==> src/rtl/multicycle_control.sv <==
// Main control FSM of the 8-bit multicycle MIPS datapath (Moore, one state per clock).
// Define MULTICYCLE_ADDI_EN to add the ADDI_EX/ADDI_WB states for opcode 001000.
module multicycle_control (
   input  logic       clock,
   input  logic       resetN,
   input  logic [5:0] opcode,
   output logic       PCWrite,
   output logic       PCWriteCond,
   output logic       IorD,
   output logic       memRead,
   output logic       memWrite,
   output logic       IRWrite,
   output logic       memToReg,
   output logic       regDst,
   output logic       writeDataSignal,
   output logic       ALUSrcA,
   output logic [1:0] ALUSrcB,
   output logic [1:0] ALUOp,
   output logic [1:0] PCSource,
   output logic       illegalOp,
   output logic [3:0] state
);

   localparam int unsigned StateW = 4;
   localparam int unsigned OpW    = 6;

   localparam logic [OpW-1:0] OpRtype = 6'b000000;
   localparam logic [OpW-1:0] OpLw    = 6'b100011;
   localparam logic [OpW-1:0] OpSw    = 6'b101011;
   localparam logic [OpW-1:0] OpBeq   = 6'b000100;
   localparam logic [OpW-1:0] OpJ     = 6'b000010;
`ifdef MULTICYCLE_ADDI_EN
   localparam logic [OpW-1:0] OpAddi  = 6'b001000;
`endif

   typedef enum logic [StateW-1:0] {
      START     = 4'd0,
      FETCH     = 4'd1,
      DECODE    = 4'd2,
      MEM_ADDR  = 4'd3,
      MEM_READ  = 4'd4,
      MEM_WB    = 4'd5,
      MEM_WRITE = 4'd6,
      R_EXEC    = 4'd7,
      R_WB      = 4'd8,
      BRANCH    = 4'd9,
`ifdef MULTICYCLE_ADDI_EN
      JUMP      = 4'd10,
      ADDI_EX   = 4'd11,
      ADDI_WB   = 4'd12
`else
      JUMP      = 4'd10
`endif
   } state_e;

   typedef struct packed {
      logic       pc_write;
      logic       pc_write_cond;
      logic       i_or_d;
      logic       mem_read;
      logic       mem_write;
      logic       ir_write;
      logic       mem_to_reg;
      logic       reg_dst;
      logic       reg_write;
      logic       alu_src_a;
      logic [1:0] alu_src_b;
      logic [1:0] alu_op;
      logic [1:0] pc_source;
   } ctrl_t;

   state_e state_q, state_d;
   ctrl_t  ctrl_q, ctrl_d;
   logic   illegal_q, illegal_d;

   // State and control registers; controls are decoded from the next state so they
   // line up with state_q and clear immediately on reset.
   always_ff @(posedge clock or negedge resetN) begin
      if (!resetN) begin
         state_q   <= START;
         ctrl_q    <= '0;
         illegal_q <= 1'b0;
      end else begin
         state_q   <= state_d;
         ctrl_q    <= ctrl_d;
         illegal_q <= illegal_d;
      end
   end

   // Next-state logic; unknown opcodes and unused codes fall back to FETCH.
   always_comb begin
      state_d   = FETCH;
      illegal_d = 1'b0;
      case (state_q)
         START:    state_d = FETCH;
         FETCH:    state_d = DECODE;
         DECODE: begin
            case (opcode)
               OpRtype:    state_d = R_EXEC;
               OpLw, OpSw: state_d = MEM_ADDR;
               OpBeq:      state_d = BRANCH;
               OpJ:        state_d = JUMP;
`ifdef MULTICYCLE_ADDI_EN
               OpAddi:     state_d = ADDI_EX;
`endif
               default: begin
                  state_d   = FETCH;
                  illegal_d = 1'b1;
               end
            endcase
         end
         MEM_ADDR: begin
            if (opcode == OpLw)      state_d = MEM_READ;
            else if (opcode == OpSw) state_d = MEM_WRITE;
            else                     state_d = FETCH;
         end
         MEM_READ: state_d = MEM_WB;
         R_EXEC:   state_d = R_WB;
`ifdef MULTICYCLE_ADDI_EN
         ADDI_EX:  state_d = ADDI_WB;
`endif
         default:  state_d = FETCH;
      endcase
   end

   // Control decode of the state being entered.
   always_comb begin
      ctrl_d = '0;
      case (state_d)
         FETCH: begin
            ctrl_d.mem_read  = 1'b1;
            ctrl_d.ir_write  = 1'b1;
            ctrl_d.alu_src_b = 2'b01;
            ctrl_d.pc_write  = 1'b1;
         end
         DECODE:   ctrl_d.alu_src_b = 2'b11;
         MEM_ADDR: begin
            ctrl_d.alu_src_a = 1'b1;
            ctrl_d.alu_src_b = 2'b10;
         end
         MEM_READ: begin
            ctrl_d.mem_read = 1'b1;
            ctrl_d.i_or_d   = 1'b1;
         end
         MEM_WB: begin
            ctrl_d.reg_write  = 1'b1;
            ctrl_d.mem_to_reg = 1'b1;
         end
         MEM_WRITE: begin
            ctrl_d.mem_write = 1'b1;
            ctrl_d.i_or_d    = 1'b1;
         end
         R_EXEC: begin
            ctrl_d.alu_src_a = 1'b1;
            ctrl_d.alu_op    = 2'b10;
         end
         R_WB: begin
            ctrl_d.reg_write = 1'b1;
            ctrl_d.reg_dst   = 1'b1;
         end
         BRANCH: begin
            ctrl_d.alu_src_a     = 1'b1;
            ctrl_d.alu_op        = 2'b01;
            ctrl_d.pc_write_cond = 1'b1;
            ctrl_d.pc_source     = 2'b01;
         end
         JUMP: begin
            ctrl_d.pc_write  = 1'b1;
            ctrl_d.pc_source = 2'b10;
         end
`ifdef MULTICYCLE_ADDI_EN
         ADDI_EX: begin
            ctrl_d.alu_src_a = 1'b1;
            ctrl_d.alu_src_b = 2'b10;
         end
         ADDI_WB:  ctrl_d.reg_write = 1'b1;
`endif
         default:  ctrl_d = '0;
      endcase
   end

   assign PCWrite         = ctrl_q.pc_write;
   assign PCWriteCond     = ctrl_q.pc_write_cond;
   assign IorD            = ctrl_q.i_or_d;
   assign memRead         = ctrl_q.mem_read;
   assign memWrite        = ctrl_q.mem_write;
   assign IRWrite         = ctrl_q.ir_write;
   assign memToReg        = ctrl_q.mem_to_reg;
   assign regDst          = ctrl_q.reg_dst;
   assign writeDataSignal = ctrl_q.reg_write;
   assign ALUSrcA         = ctrl_q.alu_src_a;
   assign ALUSrcB         = ctrl_q.alu_src_b;
   assign ALUOp           = ctrl_q.alu_op;
   assign PCSource        = ctrl_q.pc_source;
   assign illegalOp       = illegal_q;
   assign state           = StateW'(state_q);

endmodule

==> config.mk <==
export PLATFORM = ihp-sg13g2
export DESIGN_NAME = multicycle_control
export DESIGN_NICKNAME = d
export VERILOG_FILES = /design/src/rtl/multicycle_control.sv
export SDC_FILE = /design/constraint.sdc
export NUM_CORES = 1
export LEC_CHECK = 0
export BUFFER_PORTS_ARGS = -buffer_cell sg13g2_buf_2
export CAP_MARGIN = 25
export CORE_MARGIN = 17
export CORE_UTILIZATION = 35
export CTS_BUF_LIST = sg13g2_buf_16
export CTS_CLUSTER_SIZE = 8
export DETAILED_ROUTE_END_ITERATION = 12
export SKIP_LAST_GASP = 1
export SLEW_MARGIN = 20
export SYNTH_ARGS = -nofsm -noshare
export SYNTH_HDL_FRONTEND = slang
export SYNTH_SLANG_ARGS = --single-unit
==> constraint.sdc <==
create_clock -name clock -period 1.14 [get_ports clock]
set_input_delay 0.228 -clock clock [delete_from_list [all_inputs] [get_ports clock]]
set_output_delay 0.228 -clock clock [all_outputs]
set_load 0.01 [all_outputs]
== Yosys cells after proc, flatten, opt, wreduce, memory -nomap -nowiden ==
Cells that the tools add are included.

* Flip-flop bits (word level): 21
* Input port bits: 8

* Equality and inequality tests: 19
* Reductions and logical operators: 8
* Multiplexer cells: 19

{| class="wikitable"
|+ Operator list
! operator !! number
|-
| 4-bit by 3-bit == test with 1-bit output (second input constant) || 6
|-
| 4-bit one-hot mux with 5 select lines || 1
|-
| 4-bit by 2-bit == test with 1-bit output (second input constant) || 4
|-
| 4-bit one-hot mux with 4 select lines || 1
|-
| 4-bit == test (second input constant) || 3
|-
| 6-bit == test (second input constant) || 2
|-
| 1-bit two-way mux || 12
|-
| 2-bit OR reduction || 5
|-
| 4-bit by 1-bit == test with 1-bit output (second input constant) || 2
|-
| 2-bit one-hot mux with 2 select lines || 2
|-
| 6-bit by 2-bit == test with 1-bit output (second input constant) || 1
|-
| 6-bit by 3-bit == test with 1-bit output (second input constant) || 1
|-
| 6-bit logical NOT || 1
|-
| 3-bit two-way mux || 2
|-
| 2-bit one-hot mux with 3 select lines || 1
|-
| 5-bit OR reduction || 1
|-
| 3-bit OR reduction || 1
|}

== Longest topological paths before layout ==
Gate-level depths: netlist (run 1).

* Word-level depth: 7
* Mapped depth: 7

== Worst setup path before layout (run 1) ==
OpenSTA, ideal clock, no wires.

* Path kind: in2reg
* Start point: input opcode[0]
* End point: register ctrl_q, in the netlist PCWrite
* Path slack: 96 ps
* Stages: 6
* Path buffers: 0
* Required time: 1020 ps
* Setup time: 120 ps
* Arrival time: 924 ps
* Path through: or4_1 nor4_2 nor3_1 or2_1 nand3_1 nand2_1

{| class="wikitable"
|+ RTL lines
! item !! line !! text
|-
| start: declaration || 6 || <nowiki>input logic [5:0] opcode,</nowiki>
|-
| end signal: assignment || 85 || <nowiki>ctrl_q <= ctrl_d;</nowiki>
|-
| end: declaration || 73 || <nowiki>ctrl_t ctrl_q, ctrl_d;</nowiki>
|}

==> reports/qor.yml, run 1 <==
finish:
  drive_gt1_share_pct: 31.5
  area_growth_pct: 43.6
  multi_input_area_um2: 523
  design_area_mm2: 0.00216
  nFillCells: 215
  instances_no_fill: 130
  final_util_pct: 54.8
  antenna_cells: 0
  nets: 139
  regArea_um2: 933
worst_setup_path:
  critPathMaxFanout: 5
  path_class: "in2reg"
  crit_path_start_kind: "input pin"
  crit_required_ps: 1150
  endpoint_kind: "flop"
  cp.arrival_ps: 1060
grt:
  grt_pass1_wl_um: 4460
  antenna_found_initial: 0
  grt_max_degree: 9
  grt_overflow: 0
  grt_pass1_vias: 746
  grt.total_usage_pct: 4.30
placement:
  port_buffers: 28
  place.gp.congestion: 0.475
  dp_hpwl_um: 2260
  placed_cell_area_mm2: 0.00186
  pre_cts_ws_ps: -48.4
  dp.cells: 122
synthesis:
  yosysTopAreaCellShare_pct: 61.7
  syn_inst: 80
  synth_nets: 88
  ys_top_cells_by_area: "dfrbpq_1 62%, a21oi_1 3.6%, nor2_1 3.4%"
  avgSynthCellArea_um2: 18.8
  synth_comb_area_leader: "simple AND/OR/NAND/NOR gates"
  netlist_top_cells_count: "19 x dfrbpq_1, 7 x nor2_1, 6 x a21oi_1, 6 x inv_1, 5 x nand2_1"
  yosys-mux-area-fraction_pct: 0
  synth_area_mm2: 0.00151
  synth_most_common_cell: "dfrbpq_1"
  synth_cell_types: 25
  yosys.area_share.simple_pct: 27.6
  yosysSeqAreaShare_pct: 61.7
  yosys_warnings: 1
  synth_top_area_cell: "dfrbpq_1"
  ys_ff_latch: 19
  synth-compound-area-share_pct: 5.66
  synthXorXnorAreaFrac_pct: 0.963
  synth-main-ff-cell: "dfrbpq_1"
power_and_ir_drop:
  p_comb_share_pct: 19.9
  pwr-share-seq_pct: 46.9
  swShare_pct: 20.7
  power_frac_clock_pct: 33.2
  p_leak_uw: 0.129
  p_int_uw: 2010
  powerDensity_mw_per_mm2: 1170
  switching_power_uw: 523
  vdd_ir_drop_max_v: 0.00285
  total_power_uw: 2530
routing:
  route.antenna.remaining_nets: 0
  drc: 0
  via_per_inst: 5.51
  finalWirelength_um: 2800
  drt_pass1_iterations: 4
  drt_iter0_drc: 45
  vias: 716
  routedWlPerCell_um: 21.5
floorplanning:
  ioPinCount: 29
  die_height_um: 99.6
  die_x_um: 99.6
  die_area_mm2: 0.00993
  initial_core_util_pct: 38.2
  core_mm2: 0.00395
  tap_cells: 0
  num_rows: 16
sta:
  drv_fanout: 0
  slew_viol_final: 0
  hold_viol_final: 0
  setup_violations: 0
  worst_slack_ps: 96.2
  grt_setup_unrepaired: "true"
  max_freq_ghz: 0.958
  timing.final.crit_period_ps: 1040
  worstMarginPinSlew_ps: 200
  slew_headroom_pct: 92.0
  fin_crit_sh_pct: 91.6
  skew_ps: 0.766
cts:
  clkSlewWorstSetupHoldPaths_ps: 20
  cts_hold_buf: 0
  cts.sinks: 19
  cts_root_buf: "buf_16"
  cts_buffers: 5
  cts_tree: "done"
  clock_path_buffers: 2
  clkLatencyLatePin_ps: 130
  htreeDepth: 2
job:
  cap_viol_max_count: 0
worst_hold_path:
  min_path_type: "in2async"
run_status:
  status: "finished clean"
## power by group through the flow
stage / combinational [µW] / sequential, µW / clock (µW)
final: 503 / 1190 / 841
after global routing: 585 / 1200 / 886
after CTS: 490 / 1180 / 851
after detailed placement: 487 / 1190 / 0
after global placement: 479 / 1180 / 0
after floorplan: 241 / 1200 / 0
## what timing repair did
action	CTS	global route
hold endpoints to repair	0	0
setup buffers	0	2
resized for setup	0	7
endpoints found under the setup margin	0	5
## path summary, 6_finish.rpt
check | to | slack, ps | depth (start not counted) | startpoint
worst max-delay path | ALUSrcB[0]$_DFF_PN0_ | 100 | 7 | opcode[5]
worst min-delay path | state[0]$_DFF_PN0_ | 320 | 1 | resetN
worst max register to register | ALUSrcA$_DFF_PN0_ | 140 | 6 | state[1]$_DFF_PN0_
worst min register to register | ALUSrcB[0]$_DFF_PN0_ | 360 | 2 | state[0]$_DFF_PN0_
max in group asynchronous | illegalOp$_DFF_PN0_ | 550 | 2 | resetN
min in group clock | memWrite$_DFF_PN0_ | 340 | 3 | opcode[3]
## flip-flops by register name, summed over array words and instances, names as in the netlist
signal and flops:
ALUOp 1, ALUSrcA 1, ALUSrcB 2, IRWrite 1, IorD 1, PCSource 2
PCWrite 1, illegalOp 1, memRead 1, memToReg 1, memWrite 1, regDst 1
state 4, writeDataSignal 1
## cells by family (layout without fill, tap and decap cells)
| group | Yosys count | count (layout) |
|---|---|---|
| buf+inv | 9 | 59 |
| compound gates | 9 | 9 |
| flops | 19 | 19 |
| xor+xnor | 1 | 1 |
| simple gates | 42 | 42 |
## metal layers
metal | vias to the layer above | global-route usage [%] | wire (µm)
Metal5 | - | 0 | 0
Metal4 | 0 | 0 | 3
Metal3 | 2 | 6.35 | 1210
Metal2 | 330 | 11.5 | 1580
Metal1 | 384 | - | -
## cell usage in the layout, fill, tap and decap left out
master    instances
or4_1             1
xor2_1            1
nor4_1            2
a21o_1            1
dfrbpq_2          1
nand2b_1          2
or3_1             1
nand2_2           2
and3_2            1
inv_1             7
buf_2            27
buf_8             1
nand3b_1          2
a21oi_1           6
nand2_1           4
nor4_2            1
and4_1            2
o21ai_1           2
buf_1            18
nor3_1            4
nor3_2            1
nor2b_1           1
nor2_2            1
buf_16            6
and2_1            4
nand3_1           4
nor2_1            6
or2_1             3
dfrbpq_1         18
## per-stage QoR
step	TNS (ps)	hold slack [ps]
floorplan	0	305
global placement	-43.0	357
detailed placement	-143	359
CTS	0	319
global route	-6.72	322
finish	0	321
## cell type report
type	instances	area share, %
clock buffer	5	10.5
sequential	19	43.1
multi-input combinational	52	24.1
inverter	6	1.51
timing repair buffer	47	20.5
clock inverter	1	0.251
## worst max-delay path, stage by stage
cell     delay [ps]
buf_2            70
or4_1           280
nor4_2          160
nor3_1           80
or2_1           120
nand3_1          60
nand2_1          60
No activity file was read; power rests on OpenSTA's default activity.
==> run 2, diff against run 1 <==
--- a/config.mk
+++ b/config.mk
@@ -5,7 +5,7 @@
 export SDC_FILE = /design/constraint.sdc
 export NUM_CORES = 1
 export LEC_CHECK = 0
-export BUFFER_PORTS_ARGS = -buffer_cell sg13g2_buf_2
+export BUFFER_PORTS_ARGS = -buffer_cell sg13g2_buf_4
 export CAP_MARGIN = 25
 export CORE_MARGIN = 17
 export CORE_UTILIZATION = 35
==> reports/qor.yml, run 2 (same netlist as run 1, synthesis figures left out) <==
cts:
  cts_root_buf: "buf_16"
  cts.sinks: 19  # unchanged
  clkLatencyLatePin_ps: 130  # about the same
  htreeDepth: 2  # unchanged
  cts_buffers: 5  # unchanged
  clkSlewWorstSetupHoldPaths_ps: 20  # about the same
  clock_path_buffers: 2  # unchanged
  cts_tree: "done"
finish:
  regArea_um2: 933  # unchanged
  mostFrequentLayoutCell: "buf_4"
  nets: 133  # -4.3%
  largest_reg_flops: 4  # unchanged
  final_util_pct: 56.3  # +1.5 points
  antenna_cells: 0  # unchanged
  final_cell_mix: "28 x buf_4, 18 x dfrbpq_1, 12 x buf_1"
  area_growth_pct: 47.4
  drive_gt1_share_pct: 32.3  # +0.72 points
  nFillCells: 209  # -2.8%
  design_area_mm2: 0.00222  # +2.7%
  multi_input_area_um2: 523  # unchanged
routing:
  drc: 0  # unchanged
  finalWirelength_um: 2740  # -2.0%
  wl_metal2_um: 1470  # -7.5%
  wl_metal4_um: 52  # +1600%
  drt_iter0_drc: 24  # -47%
  routedWlPerCell_um: 22.1  # +2.7%
  vias: 679  # -5.2%
  routed-wl-metal3_um: 1220  # +0.99%
  route.antenna.remaining_nets: 0  # unchanged
  drt_pass1_iterations: 4  # unchanged
  via_per_inst: 5.48  # -0.58%
placement:
  dp_hpwl_um: 2320  # +2.7%
  pre_cts_ws_ps: -34.4  # +14.0 ps
  place.gp.congestion: 0.477  # +0.29%
  port_buffers: 28  # unchanged
  placed_cell_area_mm2: 0.00198  # +6.7%
worst_setup_path:
  path_delay_family: "simple AND/OR/NAND/NOR gates"
  max_stage_delay_ps: 280  # about the same
  worst-path-buf-inv: 1  # unchanged
  endpoint_kind: "flop"
  crit_path_start_kind: "input pin"
  r2r_start: "state[1]$_DFF_PN0_"
  reg2reg_to: "ALUSrcA$_DFF_PN0_"
  r2r_slack_ps: 140  # about the same
  cp_cell_sequence: "buf_4 -> or4_1 -> nor4_2 -> nor3_2 -> or2_1 -> nand3_1 -> nand2_1"
  slowest_stage: "or4_1"
  critPathMaxFanout: 5  # unchanged
  cp.arrival_ps: 1060  # about the same
  crit_required_ps: 1150  # about the same
  r2r_cells: 6  # unchanged
  path_class: "in2reg"
worst_hold_path:
  min_path_type: "in2reg"
  hold_path_end: "memWrite$_DFF_PN0_"
  hold_path.startpoint: "opcode[3]"
  min_delay_path_depth: 2
power_and_ir_drop:
  p_leak_uw: 0.127  # -0.98%
  powerDensity_mw_per_mm2: 1150  # -1.3%
  vdd_ir_drop_max_v: 0.00701  # +150%
floorplanning:
  die_x_um: 99.6  # unchanged
  ioPinCount: 29  # unchanged
  die_height_um: 99.6  # unchanged
  initial_core_util_pct: 38.2  # unchanged
  die_area_mm2: 0.00993  # unchanged
  tap_cells: 0  # unchanged
  core_mm2: 0.00395  # unchanged
  num_rows: 16  # unchanged
grt:
  use_metal2_pct: 10.9  # -0.60 points
  grt_pass1_wl_um: 4580  # +2.6%
  grtUsagemetal3_pct: 6.92  # +0.57 points
  use_metal4_pct: 0  # unchanged
  grt_overflow: 0  # unchanged
  grt.busiest_layer: "Metal2"
  grt_pass1_vias: 749  # +0.40%
  grt_max_degree: 9  # unchanged
  antenna_found_initial: 0  # unchanged
  grt.total_usage_pct: 4.33  # +0.033 points
sta:
  setup_violations: 0  # unchanged
  skew_ps: 2.29  # +1.53 ps
  timing.final.crit_period_ps: 1040  # -3.05 ps
  hold_viol_final: 0  # unchanged
  fin_crit_sh_pct: 91.3  # -0.27 points
  grt_setup_unrepaired: "false"
  max_freq_ghz: 0.961  # +0.29%
  drv_fanout: 0  # unchanged
  fin_worst_hold_slack_ps: 257  # -63.6 ps
  worstMarginPinSlew_ps: 218  # +18.2 ps
  tns_ps: 0  # unchanged
  slew_headroom_pct: 91.3  # -0.72 points
  worst_slack_ps: 99.2  # +3.05 ps
  slew_viol_final: 0  # unchanged
run_status:
  status: "finished clean"
job:
  cap_viol_max_count: 0  # unchanged
run 2: cell types whose count changed in the layout (fill, tap and decap cells not counted):
| cell | delta |
|---|---|
| buf_1 | -6 |
| buf_16 | -1 |
| buf_2 | -26 |
| buf_4 | +28 |
| buf_8 | -1 |
| nand2_1 | +1 |
| nand2_2 | -1 |
| nor2_1 | +1 |
| nor2_2 | -1 |
| nor3_1 | -1 |
| nor3_2 | +1 |
run 2: repair_timing:
item                                    in CTS  in global routing
setup buffers                                0                  0
gates resized for setup                      0                  2
endpoints found under the setup margin       0                  4
hold buffers                                 0                  0
run 2: power breakdown:
group	internal (µW)	total, µW	switching [µW]
registers	1130	1190	59.7
clock network	639	844	205
logic	282	532	250
total	2050	2560	514
run 2: through the flow:
step | power (µW) | instances
final | 2560 | 124
after global routing | 2690 | 124
after CTS | 2590 | 124
after detailed placement | 1740 | 118
after global placement | 1720 | 118
after floorplan | 1450 | 80
run 2: worst reg2reg max path: cells and delay by family (launching register included):
family / cells / stage delay, ps
compound gates: 3 / 280
flops: 1 / 230
buf+inv: 1 / 150
simple gates: 2 / 220
run 2: layout make-up:
cell class	count	share of cell area, %
clock buffer	5	10.2
multi-input combinational	52	23.5
sequential	19	42.0
inverter	6	1.47
clock inverter	1	0.245
timing repair buffer	41	22.6
run 2: worst max path at each step:
stage                             startpoint                   end  slack, ps  depth (start not counted)
after floorplan                    opcode[0]     PCWrite$_DFF_PN0_        100                          6
after global placement             opcode[0]     PCWrite$_DFF_PN0_        -10                          7
after detailed placement           opcode[0]  ALUSrcB[0]$_DFF_PN0_        -30                          7
after CTS                 state[0]$_DFF_PN0_     PCWrite$_DFF_PN0_         90                          6
after global routing               opcode[5]     PCWrite$_DFF_PN0_         20                          9
final                              opcode[0]     PCWrite$_DFF_PN0_        100                          7
run 2: routing by layer:
| metal | part of all wire (%) | vias to the layer above |
|---|---|---|
| Metal3 | 45 | 10 |
| Metal4 | 1.9 | 0 |
| Metal2 | 53 | 292 |
| Metal5 | 0 | - |
| Metal1 | - | 377 |
==> run 3, diff against run 2 <==
--- a/config.mk
+++ b/config.mk
@@ -7,11 +7,12 @@
 export LEC_CHECK = 0
 export BUFFER_PORTS_ARGS = -buffer_cell sg13g2_buf_4
 export CAP_MARGIN = 25
-export CORE_MARGIN = 17
+export CORE_MARGIN = 30
 export CORE_UTILIZATION = 35
 export CTS_BUF_LIST = sg13g2_buf_16
 export CTS_CLUSTER_SIZE = 8
 export DETAILED_ROUTE_END_ITERATION = 12
+export RECOVER_POWER = 100
 export SKIP_LAST_GASP = 1
 export SLEW_MARGIN = 20
 export SYNTH_ARGS = -nofsm -noshare
==> reports/qor.yml, run 3 (same netlist as run 1, synthesis figures left out) <==
run_status:
  status: "finished clean"
worst_setup_path:
  critPathMaxFanout: 5  # unchanged
  crit_path_start_kind: "input pin"
  path_class: "in2reg"
  cp.arrival_ps: 1050  # about the same
  r2r_slack_ps: 110  # -30 ps
  crit_required_ps: 1150  # about the same
  endpoint_kind: "flop"
finish:
  area_growth_pct: 36.6
  multi_input_area_um2: 512  # -2.1%
  design_area_mm2: 0.00206  # -7.3%
  drive_gt1_share_pct: 11.9  # -20 points
  nets: 135  # +1.5%
  antenna_cells: 0  # unchanged
  mostFrequentLayoutCell: "buf_1"
  largest_reg_flops: 4  # unchanged
  final_util_pct: 49.1  # -7.2 points
  regArea_um2: 933  # unchanged
  nFillCells: 250  # +20%
  final_cell_mix: "37 x buf_1, 18 x dfrbpq_1, 7 x nor2_1, 7 x inv_1"
grt:
  antenna_found_initial: 0  # unchanged
  grt_pass1_wl_um: 5010  # +9.4%
  grt_overflow: 0  # unchanged
  grt_max_degree: 9  # unchanged
  grt_pass1_vias: 700  # -6.5%
  grt.total_usage_pct: 3.02  # -1.3 points
floorplanning:
  die_height_um: 126  # +26%
  initial_core_util_pct: 35.9  # -2.2 points
  num_rows: 17  # +1
  tap_cells: 0  # unchanged
  die_x_um: 126  # +26%
  core_mm2: 0.00419  # +6.3%
  ioPinCount: 29  # unchanged
  die_area_mm2: 0.0158  # +59%
sta:
  slew_headroom_pct: 91.8  # +0.49 points
  setup_violations: 0  # unchanged
  worst_slack_ps: 105  # +5.46 ps
  grt_setup_unrepaired: "false"
  timing.final.crit_period_ps: 1040  # -5.46 ps
  fin_crit_sh_pct: 90.8  # -0.48 points
  max_freq_ghz: 0.966  # +0.53%
  hold_viol_final: 0  # unchanged
  tns_ps: 0  # unchanged
  drv_fanout: 0  # unchanged
  slew_viol_final: 0  # unchanged
  skew_ps: 0.677  # -1.62 ps
  worstMarginPinSlew_ps: 205  # -12.4 ps
cts:
  clkSlewWorstSetupHoldPaths_ps: 20  # about the same
  clock_path_buffers: 2  # unchanged
  htreeDepth: 2  # unchanged
  postCtsSetupRepairBufs: 0  # unchanged
  cts_buffers: 5  # unchanged
  cts_tree: "done"
  cts_root_buf: "buf_16"
  cts.sinks: 19  # unchanged
  clkLatencyLatePin_ps: 130  # about the same
placement:
  dp_hpwl_um: 2750  # +18%
  pre_cts_ws_ps: -41.3  # -6.84 ps
  placed_cell_area_mm2: 0.00200  # +0.92%
  place.gp.congestion: 0.511  # +7.1%
  port_buffers: 28  # unchanged
routing:
  vias: 664  # -2.2%
  drc: 0  # unchanged
  wl_metal2_um: 2010  # +37%
  drt_iter0_drc: 50  # +110%
  routedWlPerCell_um: 25.9  # +17%
  finalWirelength_um: 3260  # +19%
  routed-wl-metal3_um: 1240  # +1.7%
  via_per_inst: 5.27  # -3.8%
  wl_metal4_um: 6  # -88%
  drt_pass1_iterations: 4  # unchanged
  route.antenna.remaining_nets: 0  # unchanged
job:
  cap_viol_max_count: 0  # unchanged
power_and_ir_drop:
  powerDensity_mw_per_mm2: 1200  # +4.1%
  p_leak_uw: 0.146  # +14%
  vdd_ir_drop_max_v: 0.00740  # +5.6%
  total_power_uw: 2470  # -3.5%
worst_hold_path:
  min_path_type: "in2reg"
## run 3: changes by cell type in the layout (fill, tap and decap cells not counted)
cell     before  now
buf_1        12   37
buf_4        28    5
nand2_1       5    6
nand2_2       1    0
nor3_1        3    4
nor3_2        2    1
## run 3: cell type report
class	instances	area share, %
multi-input combinational	52	24.8
sequential	19	45.3
clock buffer	5	11.0
clock inverter	1	0.264
inverter	6	1.59
timing repair buffer	43	17.0
## run 3: where the power goes
part	total [µW]	internal (µW)	switching [µW]
clock	842	639	203
combinational	457	190	267
sequential	1170	1130	46.3
## run 3: final timing paths
| check | from | to | cells after the start |
|---|---|---|---|
| setup reg to reg | state[1]$_DFF_PN0_ | ALUSrcA$_DFF_PN0_ | 6 |
| setup / recovery | opcode[0] | PCWrite$_DFF_PN0_ | 7 |
| min in group asynchronous | resetN | illegalOp$_DFF_PN0_ | 1 |
| hold / removal | opcode[3] | memWrite$_DFF_PN0_ | 3 |
| hold reg to reg | state[0]$_DFF_PN0_ | ALUSrcB[0]$_DFF_PN0_ | 2 |
| max in group asynchronous | resetN | ALUSrcB[0]$_DFF_PN0_ | 2 |
## run 3: metrics by stage
step                instances  hold slack (ps)
floorplan                  80              305
global placement          120              355
detailed placement        120              361
CTS                       126              297
global route              126              337
finish                    126              322
## run 3: metal layers
layer	share of wire (%)	GRT usage (%)
Metal2	62	8.62
Metal4	0.18	0
Metal5	0	0
Metal3	38	4.00
## run 3: repair_timing
action                     in CTS  in global routing
gates resized for setup         0                  1
setup endpoints to repair       0                  3
hold endpoints to repair        0                  0
hold buffers                    0                  0
## run 3: critical path: stages
cell	delay (ps)
buf_4	60
or4_1	280
nor4_2	150
nor3_1	80
or2_1	120
nand3_1	70
nand2_1	60
